## config.mk

```make
export PLATFORM = asap7
export DESIGN_NAME = apb_cmd_master
export DESIGN_NICKNAME = d
export VERILOG_FILES = /design/src/rtl/apb_pkg.sv /design/src/rtl/apb_cmd_fifo.sv /design/src/rtl/apb_cmd_master.sv
export SDC_FILE = /design/constraint.sdc
export NUM_CORES = 1
export LEC_CHECK = 0
export BUFFER_PORTS_ARGS = -buffer_cell BUFx2_ASAP7_75t_R
export CAP_MARGIN = 15
export CORE_MARGIN = 0.5
export CORE_UTILIZATION = 64
export CORNER = WC
export DETAILED_ROUTE_END_ITERATION = 8
export MAX_ROUTING_LAYER = M5
export PLACE_DENSITY_LB_ADDON = 0.08
export SKIP_LAST_GASP = 1
export SYNTH_ARGS = -nofsm -noshare
export SYNTH_HDL_FRONTEND = slang
export SYNTH_SLANG_ARGS = --single-unit
```

## constraint.sdc

```tcl
# times in ps, capacitances in fF
create_clock -name clk -period 1410 [get_ports clk]
set_input_delay 70.5 -clock clk [delete_from_list [all_inputs] [get_ports clk]]
set_output_delay 70.5 -clock clk [all_outputs]
set_load 5 [all_outputs]
```

## src/rtl/apb_pkg.sv

```systemverilog
// Shared types and constants for the APB command master: FSM state encoding,
// response codes and the command record carried through the command FIFO.
package apb_pkg;

   typedef enum logic [1:0] {
      IDLE   = 2'd0,
      SETUP  = 2'd1,
      ACCESS = 2'd2
   } apb_state_t;

   localparam logic [1:0] RSP_OK      = 2'b00;
   localparam logic [1:0] RSP_SLVERR  = 2'b01;
   localparam logic [1:0] RSP_TIMEOUT = 2'b10;

   // Record field widths; these are the upper bounds for the master's
   // ADDR_W/DATA_W parameters (narrower buses zero-extend into the record).
   localparam int CMD_ADDR_W = 32;
   localparam int CMD_DATA_W = 32;
   localparam int CMD_STRB_W = CMD_DATA_W / 8;

   typedef struct packed {
      logic                  write;
      logic [CMD_ADDR_W-1:0] addr;
      logic [CMD_DATA_W-1:0] wdata;
      logic [CMD_STRB_W-1:0] strb;
   } apb_cmd_t;

   localparam int CMD_W = $bits(apb_cmd_t);

   // Response code for a transfer the slave completed with pready.
   function automatic logic [1:0] done_code(input logic slverr);
      return slverr ? RSP_SLVERR : RSP_OK;
   endfunction

endpackage

```

## src/rtl/apb_cmd_fifo.sv

```systemverilog
// Synchronous first-word-fall-through FIFO for queued APB commands.
// DEPTH must be a power of two so the pointers wrap naturally.
module apb_cmd_fifo #(
   parameter int WIDTH = 8,
   parameter int DEPTH = 4
) (
   input  logic                       clk,
   input  logic                       reset,
   input  logic                       push,
   input  logic                       pop,
   input  logic [WIDTH-1:0]           din,
   output logic [WIDTH-1:0]           dout,
   output logic                       full,
   output logic                       empty,
   output logic [$clog2(DEPTH):0]     count
);

   localparam int AW = $clog2(DEPTH);
   localparam logic [AW-1:0] PTR_ONE  = AW'(1);
   localparam logic [AW:0]   CNT_ONE  = (AW+1)'(1);
   localparam logic [AW:0]   CNT_FULL = (AW+1)'(DEPTH);

   logic [WIDTH-1:0] mem [DEPTH];
   logic [AW-1:0]    wr_ptr;
   logic [AW-1:0]    rd_ptr;
   logic             do_push;
   logic             do_pop;

   assign full    = (count == CNT_FULL);
   assign empty   = (count == '0);
   assign do_push = push && !full;
   assign do_pop  = pop && !empty;
   assign dout    = mem[rd_ptr];

   // Storage array; contents need no reset because count gates visibility.
   always_ff @(posedge clk) begin
      if (do_push) begin
         mem[wr_ptr] <= din;
      end
   end

   // Pointer and occupancy tracking.
   always_ff @(posedge clk or negedge reset) begin
      if (!reset) begin
         wr_ptr <= '0;
         rd_ptr <= '0;
         count  <= '0;
      end else begin
         if (do_push) begin
            wr_ptr <= wr_ptr + PTR_ONE;
         end
         if (do_pop) begin
            rd_ptr <= rd_ptr + PTR_ONE;
         end
         case ({do_push, do_pop})
            2'b10:   count <= count + CNT_ONE;
            2'b01:   count <= count - CNT_ONE;
            default: count <= count;
         endcase
      end
   end

endmodule

```

## src/rtl/apb_cmd_master.sv

```systemverilog
// APB4 master: queues read/write commands from a valid/ready stream and runs
// them one at a time on the bus, returning one response per transfer.
//
//   state  | meaning
//   -------+-------------------------------------------------------------
//   IDLE   | bus quiet; pops next command once the response slot is free
//   SETUP  | psel=1, penable=0; address/data/strobe driven
//   ACCESS | psel=1, penable=1; waits for pready or the wait-state limit
module apb_cmd_master #(
   parameter int ADDR_W    = 32,
   parameter int DATA_W    = 32,
   parameter int CMD_DEPTH = 4,
   parameter int TIMEOUT   = 16
) (
   input  logic                  clk,
   input  logic                  reset,
   input  logic                  cmd_valid,
   output logic                  cmd_ready,
   input  logic                  cmd_write,
   input  logic [ADDR_W-1:0]     cmd_addr,
   input  logic [DATA_W-1:0]     cmd_wdata,
   input  logic [DATA_W/8-1:0]   cmd_strb,
   output logic                  rsp_valid,
   input  logic                  rsp_ready,
   output logic [DATA_W-1:0]     rsp_rdata,
   output logic [1:0]            rsp_err,
   output logic                  psel,
   output logic                  penable,
   output logic                  pwrite,
   output logic [ADDR_W-1:0]     paddr,
   output logic [DATA_W-1:0]     pwdata,
   output logic [DATA_W/8-1:0]   pstrb,
   input  logic [DATA_W-1:0]     prdata,
   input  logic                  pready,
   input  logic                  pslverr,
   output logic                  busy
);

   import apb_pkg::*;

   localparam int STRB_W = DATA_W / 8;
   localparam int WAIT_W = (TIMEOUT > 0) ? $clog2(TIMEOUT + 1) : 1;
   localparam logic [WAIT_W-1:0] WAIT_ONE  = WAIT_W'(1);
   localparam logic [WAIT_W-1:0] WAIT_LAST = (TIMEOUT > 0) ? WAIT_W'(TIMEOUT - 1) : '0;

   apb_cmd_t                    push_cmd;
   apb_cmd_t                    pop_cmd;
   logic                        fifo_full;
   logic                        fifo_empty;
   logic [$clog2(CMD_DEPTH):0]  fifo_count;
   logic                        start;
   logic                        wait_expired;
   apb_state_t                  state;
   logic [WAIT_W-1:0]           wait_cnt;

   // Pack the incoming command into the FIFO record.
   always_comb begin
      push_cmd       = '0;
      push_cmd.write = cmd_write;
      push_cmd.addr  = CMD_ADDR_W'(cmd_addr);
      push_cmd.wdata = CMD_DATA_W'(cmd_wdata);
      push_cmd.strb  = CMD_STRB_W'(cmd_strb);
   end

   apb_cmd_fifo #(
      .WIDTH (CMD_W),
      .DEPTH (CMD_DEPTH)
   ) u_fifo (
      .clk   (clk),
      .reset (reset),
      .push  (cmd_valid),
      .pop   (start),
      .din   (push_cmd),
      .dout  (pop_cmd),
      .full  (fifo_full),
      .empty (fifo_empty),
      .count (fifo_count)
   );

   assign cmd_ready = !fifo_full;

   // A new transfer may start only when the response slot is free or is
   // being drained this same cycle, so a completion never overwrites one.
   assign start = (state == IDLE) && !fifo_empty && (!rsp_valid || rsp_ready);

   // The wait counter holds the number of wait states already seen; the
   // current ACCESS cycle without pready is the last one allowed.
   assign wait_expired = (TIMEOUT != 0) && !pready && (wait_cnt == WAIT_LAST);

   assign busy = (state != IDLE) || (fifo_count != '0) || rsp_valid;

   // Transfer sequencer with registered APB outputs and response register.
   always_ff @(posedge clk or negedge reset) begin
      if (!reset) begin
         state     <= IDLE;
         psel      <= 1'b0;
         penable   <= 1'b0;
         pwrite    <= 1'b0;
         paddr     <= '0;
         pwdata    <= '0;
         pstrb     <= '0;
         wait_cnt  <= '0;
         rsp_valid <= 1'b0;
         rsp_rdata <= '0;
         rsp_err   <= RSP_OK;
      end else begin
         if (rsp_valid && rsp_ready) begin
            rsp_valid <= 1'b0;
         end
         case (state)
            IDLE: begin
               if (start) begin
                  state    <= SETUP;
                  psel     <= 1'b1;
                  penable  <= 1'b0;
                  pwrite   <= pop_cmd.write;
                  paddr    <= pop_cmd.addr[ADDR_W-1:0];
                  pwdata   <= pop_cmd.write ? pop_cmd.wdata[DATA_W-1:0] : '0;
                  pstrb    <= pop_cmd.write ? pop_cmd.strb[STRB_W-1:0]  : '0;
                  wait_cnt <= '0;
               end
            end
            SETUP: begin
               state   <= ACCESS;
               penable <= 1'b1;
            end
            ACCESS: begin
               if (pready) begin
                  state     <= IDLE;
                  psel      <= 1'b0;
                  penable   <= 1'b0;
                  pwdata    <= '0;
                  pstrb     <= '0;
                  rsp_valid <= 1'b1;
                  rsp_err   <= done_code(pslverr);
                  rsp_rdata <= pwrite ? '0 : prdata;
               end else if (wait_expired) begin
                  state     <= IDLE;
                  psel      <= 1'b0;
                  penable   <= 1'b0;
                  pwdata    <= '0;
                  pstrb     <= '0;
                  rsp_valid <= 1'b1;
                  rsp_err   <= RSP_TIMEOUT;
                  rsp_rdata <= '0;
               end else begin
                  wait_cnt <= wait_cnt + WAIT_ONE;
               end
            end
            default: begin
               state   <= IDLE;
               psel    <= 1'b0;
               penable <= 1'b0;
            end
         endcase
      end
   end

endmodule

```

Word-level counts from Yosys, hierarchy flattened
Memories as Yosys holds them, arrays and structs flattened. Index checks and enable logic that the tools add are counted.

Memory bits (writable): 276. Input bits: 107. Output and inout port bits: 108. Register bits after elaboration: 120. Logic and storage cells: 93. Memories: 1.

Add/sub/neg operators: 5. Reduce and logical (&&, ||, !) cells: 26. Mux-type cells: 36. Bitwise logic cells: 1. Eq/ne operators: 10.

Memory list: u_fifo.mem (words 4, width 69, read ports 1, clocked after Yosys merged registers in 0, write ports 1, line apb_cmd_fifo.sv:23) `logic [WIDTH-1:0] mem [DEPTH];`.

Operators by type and width (number): two-way mux 32 bit (6); case mux 32 bit (2 select lines) (1); two-way mux 4 bit (4); two-way mux 5 bit (3); two-way mux 1 bit (11); two-way mux 2 bit (5); case mux 5 bit (2 select lines) (1); case mux 4 bit (2 select lines) (1); nonzero test 2 bit (4); logical AND 1 bit (6); case mux 1 bit (3 select lines) (2); case mux 2 bit (3 select lines) (1); case mux 3 bit (2 select lines) (1); AND reduction 2 bit (3); AND reduction 3 bit (2); adder 5 x 1 -> 5 bit (second input constant) (1); == test 5 x 4 -> 1 bit (second input constant) (1); adder 2 x 1 -> 2 bit (second input constant) (2); == test 2 x 1 -> 1 bit (second input constant) (2); == test 2 bit (second input constant) (2); logical NOT 1 bit (4); != test 2 bit (second input constant) (2); AND reduction 4 bit (1); adder 3 x 1 -> 3 bit (second input constant) (1); 9 further kinds (11).

Longest topological paths before layout
Gate-level depths: netlist (run 1).

Depth in word-level cells: 7. Gate-level depth with buffers: 8. Depth with buffers taken out: 5.

Modules after synthesis
From an unflattened synthesis (run 1), not the netlist that was laid out.

Cells, all modules: 1941. Area total of the unflattened synthesis: 256.827 µm².

Modules (own cells, without submodules): apb_cmd_fifo (cells an instance 1474, instances 1, area each 184.772 µm², seq. area each 83.135 µm²); apb_cmd_master (cells an instance 467, instances 1, area each 72.054 µm², seq. area each 42.457 µm²).

Worst setup path before layout (run 1)
No wires, ideal clock.

Kind: register to register. Start point: register state[0]. End point: register pstrb[3]. Required time: 1376.7 ps. Path slack: 943.7 ps. Setup time: 33.3 ps. Data arrival time: 433.0 ps. Period minus slack after synthesis: 466.3 ps. Stages on the path, launching flop included: 8. Path through: DFFASRHQNx1 -> OA211x2 -> NAND2x2 -> INVx2 -> AOI211x1 -> BUFx3 -> AO32x1 -> BUFx2.

Longest elaborated chain between the ends: 5. Elaborated cells on any way between the ends: 9. Classes of those cells: eq/ne (3); mux (1); reduce/logical (5).

RTL lines: from (decl) (line apb_cmd_master.sv:53) `apb_state_t state;`; from (signal assigned) (line apb_cmd_master.sv:95) `state <= IDLE;`; from (signal assigned) (line apb_cmd_master.sv:113) `state <= SETUP;`; from (signal assigned) (line apb_cmd_master.sv:124) `state <= ACCESS;`; logical NOT 2 bit (line apb_cmd_master.sv:84, apb_cmd_master.sv:110); logical AND 1 bit (2 in series) (line apb_cmd_master.sv:84) `assign start = (state == IDLE) && !fifo_empty && (!rsp_valid || rsp_ready);`; != test 2 x 1 -> 1 bit (no source line); AND reduction 3 bit (no source line); to (signal assigned) (line apb_cmd_master.sv:119) `pstrb <= pop_cmd.write ? pop_cmd.strb[STRB_W-1:0] : '0;`; to (decl) (line apb_cmd_master.sv:32) `output logic [DATA_W/8-1:0] pstrb,`.

Several ways; a longest one is shown, not always the timed one. A chain may end at the register's enable or synchronous reset.

Worst setup path after layout (run 1)
Start point: register u_fifo.count[1]. End point: memory u_fifo.mem[1][45] (netlist bit).

Longest elaborated chain between the ends: 5.

RTL lines: from (decl) (line apb_cmd_fifo.sv:15) `output logic [$clog2(DEPTH):0] count`; from (signal assigned) (line apb_cmd_fifo.sv:56) `2'b10: count <= count + CNT_ONE;`; from (signal assigned) (line apb_cmd_fifo.sv:57) `2'b01: count <= count - CNT_ONE;`; from (signal assigned) (line apb_cmd_fifo.sv:58) `default: count <= count;`; == test 3 bit (line apb_cmd_fifo.sv:29) `assign full = (count == CNT_FULL);`; logical NOT 1 bit (line apb_cmd_fifo.sv:31) `assign do_push = push && !full;`; logical AND 1 bit (line apb_cmd_fifo.sv:31); two-way mux 1 bit (line apb_cmd_fifo.sv:37) `if (do_push) begin`; two-way mux 1 bit (implied by the code) (line apb_cmd_fifo.sv:38) `mem[wr_ptr] <= din;`; to (decl) (line apb_cmd_fifo.sv:23).

No other way between the ends.

==> results.toml, run 1 <==
[status]
outcome = "complete, no violations"

[timing]
worst_pin_slew_ps = 294.1
final.setup_skew_ps = 11.44
clock.fmax_ghz = 1.410
fin_crit_ps = 709.0
post-route-period-util = 0.5029
finalSetupTns_ps = 0
rsz0062_at_grt = "no"
finalSetupViolCount = 0
slew_violations = 0
max-slew-margin-rel = 0.08101
final_hold_viol_count = 0

[min_path]
hp-start = "cmd_wdata[11]"
hold_depth = 4
hold_class = "input port to register"

[drt]
vias_per_cell = 7.464
drt_wl_total_mm = 5.497
drt-initial-drc-count = 525
drc = 0
drt.antenna.violating_nets = 0
detail_route.first_pass.iterations = 4
post_drt_wl_per_cell_um = 2.101
num_vias = 19530

[synthesis]
ys_ff_latch = 395
synthDistinctLibCells = 27
netlist.top_cell.by_area = "DFFHQNx1"
synth_top_area_frac = 0.3104
area_of_the_mapped_netlist_um2 = 259.3
avgSynthCellArea_um2 = 0.1325
yosys-top-cells-area = "DFFHQNx1 31%, DFFASRHQNx1 17%, AO21x1 12%"
synth_sequential_area_ratio = 0.4844
yosysWarnings = 1
netlist_instances = 1957

[finish]
nets = 2539
layout_stage_area_growth_over_the_synthesis_result_pct = 17.05
final_core_utilization = 0.7582
share_of_post_route_cells_with_drive_strength_above_1 = 0.3233
n_antenna_cell = 0

[clock_tree]
cts_max_path_buffers = 3
clock_tree.htree_level_count = 2
cts.clk_slew.worst_paths_ps = 23
clockRootBuffer = "BUFx4"
cts_sinks = 395
tritoncts = "built"
tritoncts.num_buffers = 47
clk-insertion-delay-late_ps = 151

[worst_setup_path]
critPathLaunchType = "register"
reg2reg_depth = 5
worstSetupEndpointType = "register"
timing.critical_path.required_ps = 1533
crit_type = "register to register"
rr_startpoint = "u_fifo.count[1]$_DFFE_PN0P_"
crit_path_max_fanout = 35
worstPathArrival_ps = 832
crit_path_start = "u_fifo.count[1]$_DFFE_PN0P_"

[placement]
gp_routability_congestion = 0.5665
io_buffer_count = 214
place_hpwl_mm = 3.101

[floorplanning]
pin_count = 215
effective_utilization_at_floorplan = 0.6477
die_height_um = 21.13
die_x_extent_um = 21.13
row_count = 74
design.core.area_um2 = 400.3
die_outline_area_um2 = 446.4

[global_routing]
grt_max_degree = 105
grt_pass1_vias = 17500
grt_pass1_wl_mm = 8.781
grt_usage = 0.1907
globalRoute.totalOverflow = 0

[power_and_ir_drop]
power_per_cell_area_nw_per_um2 = 4691
p_leak_nw = 3174
largest_voltage_drop_on_the_vdd_net_mv = 2.227

[run]
cap_viol_max_count = 0
## layout make-up
type / count / area [um2]
inverters: 265 / 11.72
fillers: 1973 / 96.80
repair buffers: 513 / 38.07
well taps: 148 / 4.316
flip-flops and latches: 395 / 125.6
clock buffers: 85 / 11.58
tie cells: 119 / 5.205
multi-input cells: 1091 / 107.0
## flip-flops by register name, indices dropped and copies added (netlist names)
signal and count:
rsp_valid 1, paddr 32, rsp_err 2, u_fifo.wr_ptr 2, psel 1, u_fifo.rd_ptr 2, wait_cnt 5, pwrite 1
state 1, pwdata 32, u_fifo.count 3, u_fifo.mem 276, rsp_rdata 32, penable 1, pstrb 4
## cells in the final DEF, fill, tap and decap left out, drive strengths merged
cell type	instances
OA211	108
OR3	33
AOI211	2
DFFASRHQN	119
OR2	39
AO32	38
OAI21	40
DFFHQN	276
AND3	144
AND2	5
AO21	351
BUF	598
AOI21	140
OA21	35
XNOR2	7
AND4	34
NOR2	2
TIEHI	119
INV	265
NAND2	107
OR4	2
NAND3	1
AOI22	2
NOR3	1
## through the flow
stage               instances  worst slack, ps  total power [mW]  instance area (um2)  hold slack (ps)
finish                   2616            701.0             1.424                303.5            12.44
detailed placement       2257            718.9             1.210                271.8            85.17
global placement         2257            722.2             1.200                271.8            84.02
floorplan                2075            943.7             1.138                264.4            42.25
CTS                      2591            710.7             1.418                301.7          0.01327
global route             2616            683.5             1.471                303.5          0.01452
## worst max-delay path, stage by stage (launching register included)
cell and delay (ps):
DFFASRHQNx1 127, NAND2x1 56, OA211x2 123, AND2x2 149, BUFx2 151, AO21x1 57
## final timing paths
kind	endpoint	slack, ps
setup / recovery	u_fifo.mem[1][45]$_DFFE_PP_	701
hold / removal	u_fifo.mem[0][15]$_DFFE_PP_	12
setup reg to reg	u_fifo.mem[1][45]$_DFFE_PP_	701
hold reg to reg	psel$_DFFE_PN0P_	85
max in group asynchronous	rsp_rdata[28]$_DFFE_PN0P_	1284
min in group asynchronous	paddr[19]$_DFFE_PN0P_	31
## power breakdown
group          leakage, nW  internal [mW]  total (mW)  switching, mW
Combinational         1880          0.303       0.680          0.375
Sequential            1090          0.471       0.540         0.0684
Clock                  205          0.116       0.204         0.0874
Total                 3170          0.889        1.42          0.531
## cells in the mapped netlist
cell type,n
NAND2x2,1
NOR2x1,2
INVx1,264
AND3x1,144
XNOR2x2,7
NAND2x1,106
TIEHIx1,1
NAND3x1,1
BUFx3,7
AND4x1,34
AO32x1,38
OR2x2,39
OA211x2,108
AND2x2,5
OA21x2,35
BUFx2,198
OR4x1,2
OAI21x1,40
INVx2,1
AOI21x1,140
NOR3x1,1
AOI211x1,2
DFFHQNx1,276
OR3x1,33
AOI22x1,2
AO21x1,351
DFFASRHQNx1,119
## kinds of logic (layout without fill, tap and decap cells)
| kind of cell | count (synthesis) | after routing | share of synthesized area |
|---|---|---|---|
| AO/OA/AOI/OAI | 716 | 716 | 0.2813 |
| flip-flops | 395 | 395 | 0.4844 |
| AND/OR/NAND/NOR | 368 | 368 | 0.1270 |
| other | 1 | 119 | 0.0001687 |
| XOR/XNOR | 7 | 7 | 0.004330 |
| buffers and inverters | 470 | 863 | 0.1028 |
## routing by layer
metal | vias up | track usage | routed length [um]
M6 | 0 | - | 0
M1 | 7420 | - | -
M3 | 1484 | 0.2994 | 2732
M2 | 10460 | 0.3593 | 1958
M4 | 162 | 0.03264 | 682
M5 | 0 | 0.02696 | 124
M7 | - | - | 0
## repair_timing
item                                    4_1_cts  5_1_grt
setup buffers                                 0        0
endpoints found under the setup margin        0        0
endpoints found under the hold margin       364       48
hold buffers                                249       25
(Power assumes the default switching activity.)
==> run 2, diff against run 1 <==
--- a/config.mk
+++ b/config.mk
@@ -8,7 +8,7 @@
 export BUFFER_PORTS_ARGS = -buffer_cell BUFx2_ASAP7_75t_R
 export CAP_MARGIN = 15
 export CORE_MARGIN = 0.5
-export CORE_UTILIZATION = 64
+export CORE_UTILIZATION = 59
 export CORNER = WC
 export DETAILED_ROUTE_END_ITERATION = 8
 export MAX_ROUTING_LAYER = M5
==> constraint.sdc (replaced) <==
# times in ps, capacitances in fF
create_clock -name clk -period 730 [get_ports clk]
set_input_delay 36.5 -clock clk [delete_from_list [all_inputs] [get_ports clk]]
set_output_delay 36.5 -clock clk [all_outputs]
set_load 5 [all_outputs]
==> run 2 against run 1 <==
  * Critical path depth grew 1
  * Cell area up 4.5%
  * Sequential power is 94% higher
  * Count of clock-buffer cells in the layout shrank 4
  * Clock power up 89%
  * Clock skew increased by 0.63 ps
==> results.toml, run 2 (synthesized netlist as in run 1, its figures left out) <==
[power_and_ir_drop]
p_sw_mw = 1.054
share_seq_of_total_power = 0.372
p_int_mw = 1.757
comb_power_share = 0.492
largest_voltage_drop_on_the_vdd_net_mv = 5.684
p_leak_nw = 3401
clock_power_share = 0.137
sw_frac_of_total = 0.3744
power_per_cell_area_nw_per_um2 = 8870

[finish]
layout_common_cells = "708 x BUFx2, 351 x AO21x1, 276 x DFFHQNx1"
final_core_utilization = 0.7302
share_of_post_route_cells_with_drive_strength_above_1 = 0.3703
layout_stage_area_growth_over_the_synthesis_result_pct = 22.36
max_flop_register = "u_fifo.mem"
n_antenna_cell = 0
layout.filler_cells = 2273
nets = 2730
final_common_cell = "BUFx2"
largest_register_ff_count = 276

[worst_setup_path]
worstSetupEndpointType = "register"
reg2reg_depth = 6
worst_setup_path_endpoint = "pwdata[5]$_DFFE_PN0P_"
regToRegEndpoint = "pwdata[5]$_DFFE_PN0P_"
crit_type = "register to register"
timing.critical_path.required_ps = 846
rr_startpoint = "state[0]$_DFFE_PN0P_"
r2r_setup_slack_ps = 104
crit_path_max_fanout = 36
worstPathArrival_ps = 742
critPathLaunchType = "register"
crit_path_start = "state[0]$_DFFE_PN0P_"

[drt]
num_vias = 20390
drc = 0
maxUsedRoutingLayer = "M5"
detail_route.wirelength.m2_mm = 2.123
drt-initial-drc-count = 503
post_drt_wl_per_cell_um = 2.074
m4RoutedLength_um = 695
vias_per_cell = 7.246
dr_wl_m3_mm = 2.878
drt.antenna.violating_nets = 0
detail_route.first_pass.iterations = 6
drt_wl_total_mm = 5.836

[timing]
final_hold_viol_count = 0
fin_crit_ps = 626.2
slew_violations = 0
finalSetupTns_ps = 0
clock.fmax_ghz = 1.597
post-route-period-util = 0.8578
max-slew-margin-rel = 0.1145
worst_pin_slew_ps = 283.4
rsz0062_at_grt = "no"
finalSetupViolCount = 0
final.setup_skew_ps = 12.06

[clock_tree]
clk-insertion-delay-late_ps = 154
tritoncts = "built"
tritoncts.num_buffers = 48
clock_tree.htree_level_count = 2
cts.clk_slew.worst_paths_ps = 22
clockRootBuffer = "BUFx4"
cts_max_path_buffers = 3
cts_sinks = 395

[global_routing]
grt_pass1_wl_mm = 9.279
grt_max_degree = 104
globalRoute.totalOverflow = 0
grt_usage = 0.1894
grt_pass1_vias = 18720

[min_path]
hold_class = "input port to register"
hold_depth = 5

[floorplanning]
die_x_extent_um = 21.96
effective_utilization_at_floorplan = 0.5968
row_count = 77
die_outline_area_um2 = 482.4
die_height_um = 21.96
design.core.area_um2 = 434.5
pin_count = 215

[placement]
place_hpwl_mm = 3.215
io_buffer_count = 214
gp_routability_congestion = 0.5841

[run]
cap_viol_max_count = 0

[status]
outcome = "complete, no violations"
==> run 2: cell types whose count changed in the layout (fill, tap and decap cells not counted), sizes merged <==
cell  change
BUF     +186
INV       +6
==> run 2: area by class of cell <==
class	instances	area (um2)	area share
flip-flops and latches	395	125.6	0.3959
multi-input cells	1091	107.0	0.3372
repair buffers	703	52.08	0.1642
well taps	154	4.491	0.01416
clock inverters	6	0.3208	0.001011
inverters	265	11.71	0.03690
tie cells	119	5.205	0.01641
clock buffers	81	10.86	0.03424
==> run 2: critical path: stages (launching register included) <==
cell and delay [ps]:
DFFASRHQNx1 113, OA211x2 91, NAND2x2 60, INVx3 83
AOI211x1 38, BUFx2 104, AO32x1 74
==> run 2: layer usage <==
metal  vias to the layer above  global-route usage
M7                           -                   -
M6                           0                   -
M5                           0             0.02810
M4                         168             0.02860
M3                        1437              0.3020
M2                       10980              0.3532
M1                        7803                   -
==> run 2: timing repair <==
action | 4_1_cts | 5_1_grt
endpoints found under the hold margin | 372 | 16
hold buffers | 446 | 11
setup buffers | 0 | 0
==> run 2: per-stage QoR <==
| step | std cells | hold WS [ps] | cell area (um2) | total power, mW | setup slack, ps |
|---|---|---|---|---|---|
| 2_1_floorplan | 2075 | 8.252 | 264.4 | 2.196 | 263.7 |
| 6_report | 2814 | 8.337 | 317.2 | 2.814 | 103.8 |
| 5_1_grt | 2814 | 0.008313 | 317.2 | 2.911 | 85.73 |
| 4_1_cts | 2803 | 0.8419 | 316.4 | 2.801 | 114.8 |
| 3_5_place_dp | 2270 | 56.55 | 272.6 | 2.344 | 122.6 |
| 3_3_place_gp | 2270 | 57.56 | 272.6 | 2.329 | 133.4 |
==> run 2: power by group through the flow <==
stage	combinational (mW)	clock (mW)	sequential, mW
2_1_floorplan	1.15	0	1.04
3_3_place_gp	1.27	0	1.06
3_5_place_dp	1.28	0	1.06
4_1_cts	1.37	0.385	1.04
5_1_grt	1.45	0.404	1.06
6_report	1.38	0.385	1.05
==> run 2: worst min path at each step <==
| stage | startpoint | end |
|---|---|---|
| final | cmd_addr[6] | u_fifo.mem[1][42]$_DFFE_PP_ |
| after global routing | cmd_addr[6] | u_fifo.mem[1][42]$_DFFE_PP_ |
| after CTS | cmd_wdata[30] | u_fifo.mem[0][34]$_DFFE_PP_ |
| after detailed placement | rsp_ready | rsp_valid$_DFF_PN0_ |
| after global placement | rsp_ready | rsp_valid$_DFF_PN0_ |
| after floorplan | reset | paddr[0]$_DFFE_PN0P_ |
==> run 3, diff against run 2 <==
--- a/config.mk
+++ b/config.mk
@@ -8,7 +8,7 @@
 export BUFFER_PORTS_ARGS = -buffer_cell BUFx2_ASAP7_75t_R
 export CAP_MARGIN = 15
 export CORE_MARGIN = 0.5
-export CORE_UTILIZATION = 59
+export CORE_UTILIZATION = 28
 export CORNER = WC
 export DETAILED_ROUTE_END_ITERATION = 8
 export MAX_ROUTING_LAYER = M5
==> constraint.sdc (replaced) <==
# times in ps, capacitances in fF
create_clock -name clk -period 530 [get_ports clk]
set_input_delay 26.5 -clock clk [delete_from_list [all_inputs] [get_ports clk]]
set_output_delay 26.5 -clock clk [all_outputs]
set_load 5 [all_outputs]
==> run 3 against run 2 <==
  * Sequential power up 36%
  * First-iteration DRC count down 21%
  * Largest cell class unchanged
  * Non-clock buffer count down 8
  * Cell count up 2.8%
  * Wire length up 20%
  * Register-to-register slack worse by 69 ps
  * Maximum frequency up 26%
  * Die area up 100%
  * Clock power up 56%
  * Clock skew up 3.1 ps
  * Power up 42%
  * Via count down 1.8%
==> results.toml, run 3 (synthesized netlist as in run 1, its figures left out) <==
[global_routing]
globalRoute.totalOverflow = 0
grt_max_degree = 98
grt_pass1_vias = 18580
grt_pass1_wl_mm = 10.57
grt_usage = 0.1089

[worst_setup_path]
kind_of_cell_adding_the_most_delay_to_the_critical_path = "flip-flops"
crit_type = "register to register"
crit_path_max_incr_delay_ps = 129
cpMaxStageDelayCell = "DFFASRHQNx1"
worstSetupEndpointType = "register"
crit_path_cell_trace = "NAND2x1 -> OA211x2 -> AND2x2 -> BUFx3 -> AO21x1 -> BUFx2"
rr_startpoint = "u_fifo.count[1]$_DFFE_PN0P_"
timing.critical_path.required_ps = 642
crit_path_start = "u_fifo.count[1]$_DFFE_PN0P_"
worstPathArrival_ps = 607
crit_path_max_fanout = 26
critPathLaunchType = "register"
worst-path-buf-inv = 2

[power_and_ir_drop]
largest_voltage_drop_on_the_vdd_net_mv = 7.155
fin_total_pwr_mw = 3.987
p_leak_nw = 3469
power_per_cell_area_nw_per_um2 = 12400

[drt]
post_drt_wl_per_cell_um = 2.422
detail_route.first_pass.iterations = 4
drt.antenna.violating_nets = 0
drt_wl_total_mm = 7.009
vias_per_cell = 6.916
drt-initial-drc-count = 397
num_vias = 20020
drc = 0

[clock_tree]
cts_sinks = 395
cts.clk_slew.worst_paths_ps = 23
cts_max_path_buffers = 3
clk-insertion-delay-late_ps = 140
clockRootBuffer = "BUFx8"
tritoncts = "built"
postCtsHoldBufs = 433
tritoncts.num_buffers = 26
cts_post_setup_buffers_inserted = 0
clock_tree.htree_level_count = 1

[finish]
layout_stage_area_growth_over_the_synthesis_result_pct = 24.03
layout.filler_cells = 4550
largest_register_ff_count = 276
nets = 2700
final_common_cell = "BUFx2"
max_flop_register = "u_fifo.mem"
share_of_post_route_cells_with_drive_strength_above_1 = 0.3609
layout_common_cells = "661 x BUFx2, 350 x AO21x1, 276 x DFFHQNx1"
final_core_utilization = 0.3504
n_antenna_cell = 0

[timing]
slew_violations = 0
finalSetupTns_ps = 0
worst_pin_slew_ps = 256.2
final_hold_viol_count = 0
final.setup_skew_ps = 15.12
rsz0062_at_grt = "no"
fin_crit_ps = 495.6
post-route-period-util = 0.9352
finalSetupViolCount = 0
max-slew-margin-rel = 0.1995
clock.fmax_ghz = 2.018

[status]
outcome = "complete, no violations"

[floorplanning]
effective_utilization_at_floorplan = 0.2825
design.core.area_um2 = 917.7
die_outline_area_um2 = 987.8
pin_count = 215
row_count = 112
die_x_extent_um = 31.43
die_height_um = 31.43

[placement]
gp_routability_congestion = 0.5658
place_hpwl_mm = 4.034
io_buffer_count = 214

[min_path]
hold_class = "input port to asynchronous set/reset pin"

[run]
cap_viol_max_count = 0
[run 3: metal layers]
| metal | routed length (um) | track usage | up-vias |
|---|---|---|---|
| M1 | - | - | 7726 |
| M2 | 3119 | 0.2121 | 11320 |
| M3 | 3334 | 0.1705 | 843 |
| M4 | 427 | 0.01244 | 124 |
| M5 | 127 | 0.01180 | 0 |
| M6 | 0 | - | 0 |
| M7 | 0 | - | - |
[run 3: worst paths after layout]
path,slack (ps),end,cells past startpoint
worst max-delay path,34,u_fifo.mem[1][21]$_DFFE_PP_,6
worst min-delay path,5,paddr[7]$_DFFE_PN0P_,6
worst max register to register,34,u_fifo.mem[1][21]$_DFFE_PP_,6
worst min register to register,85,psel$_DFFE_PN0P_,1
max in group asynchronous,448,paddr[24]$_DFFE_PN0P_,6
min in group clk,9,u_fifo.mem[1][56]$_DFFE_PP_,5
[run 3: metrics by stage]
| step | hold slack (ps) | cell area [um2] | instances | worst slack, ps |
|---|---|---|---|---|
| finish | 4.974 | 321.6 | 2894 | 34.37 |
| global route | 0.2795 | 321.6 | 2894 | 19.62 |
| CTS | 0.004274 | 321.5 | 2893 | 40.51 |
| detailed placement | 46.49 | 278.3 | 2412 | 60.78 |
| global placement | 47.35 | 278.3 | 2412 | 68.07 |
| floorplan | -1.748 | 264.4 | 2075 | 63.70 |
[run 3: tightest hold or removal path, delay by kind of cell]
family	cells	cell delay, ps
buffers and inverters	6	162
[run 3: final cells by class]
type | count | area (um2) | share of cell area
tie | 119 | 5.205 | 0.01619
sequential | 395 | 125.6 | 0.3906
clock inverter | 9 | 0.9769 | 0.003038
inverter | 265 | 11.72 | 0.03645
tap | 281 | 8.194 | 0.02548
clock buffer | 39 | 10.63 | 0.03305
multi-input combinational | 1091 | 107.0 | 0.3327
timing repair buffer | 695 | 52.25 | 0.1625
[run 3: power breakdown]
part | leakage (nW) | internal [mW] | switching (mW)
logic | 2140 | 0.888 | 1.06
registers | 1090 | 1.25 | 0.179
clock network | 242 | 0.338 | 0.264
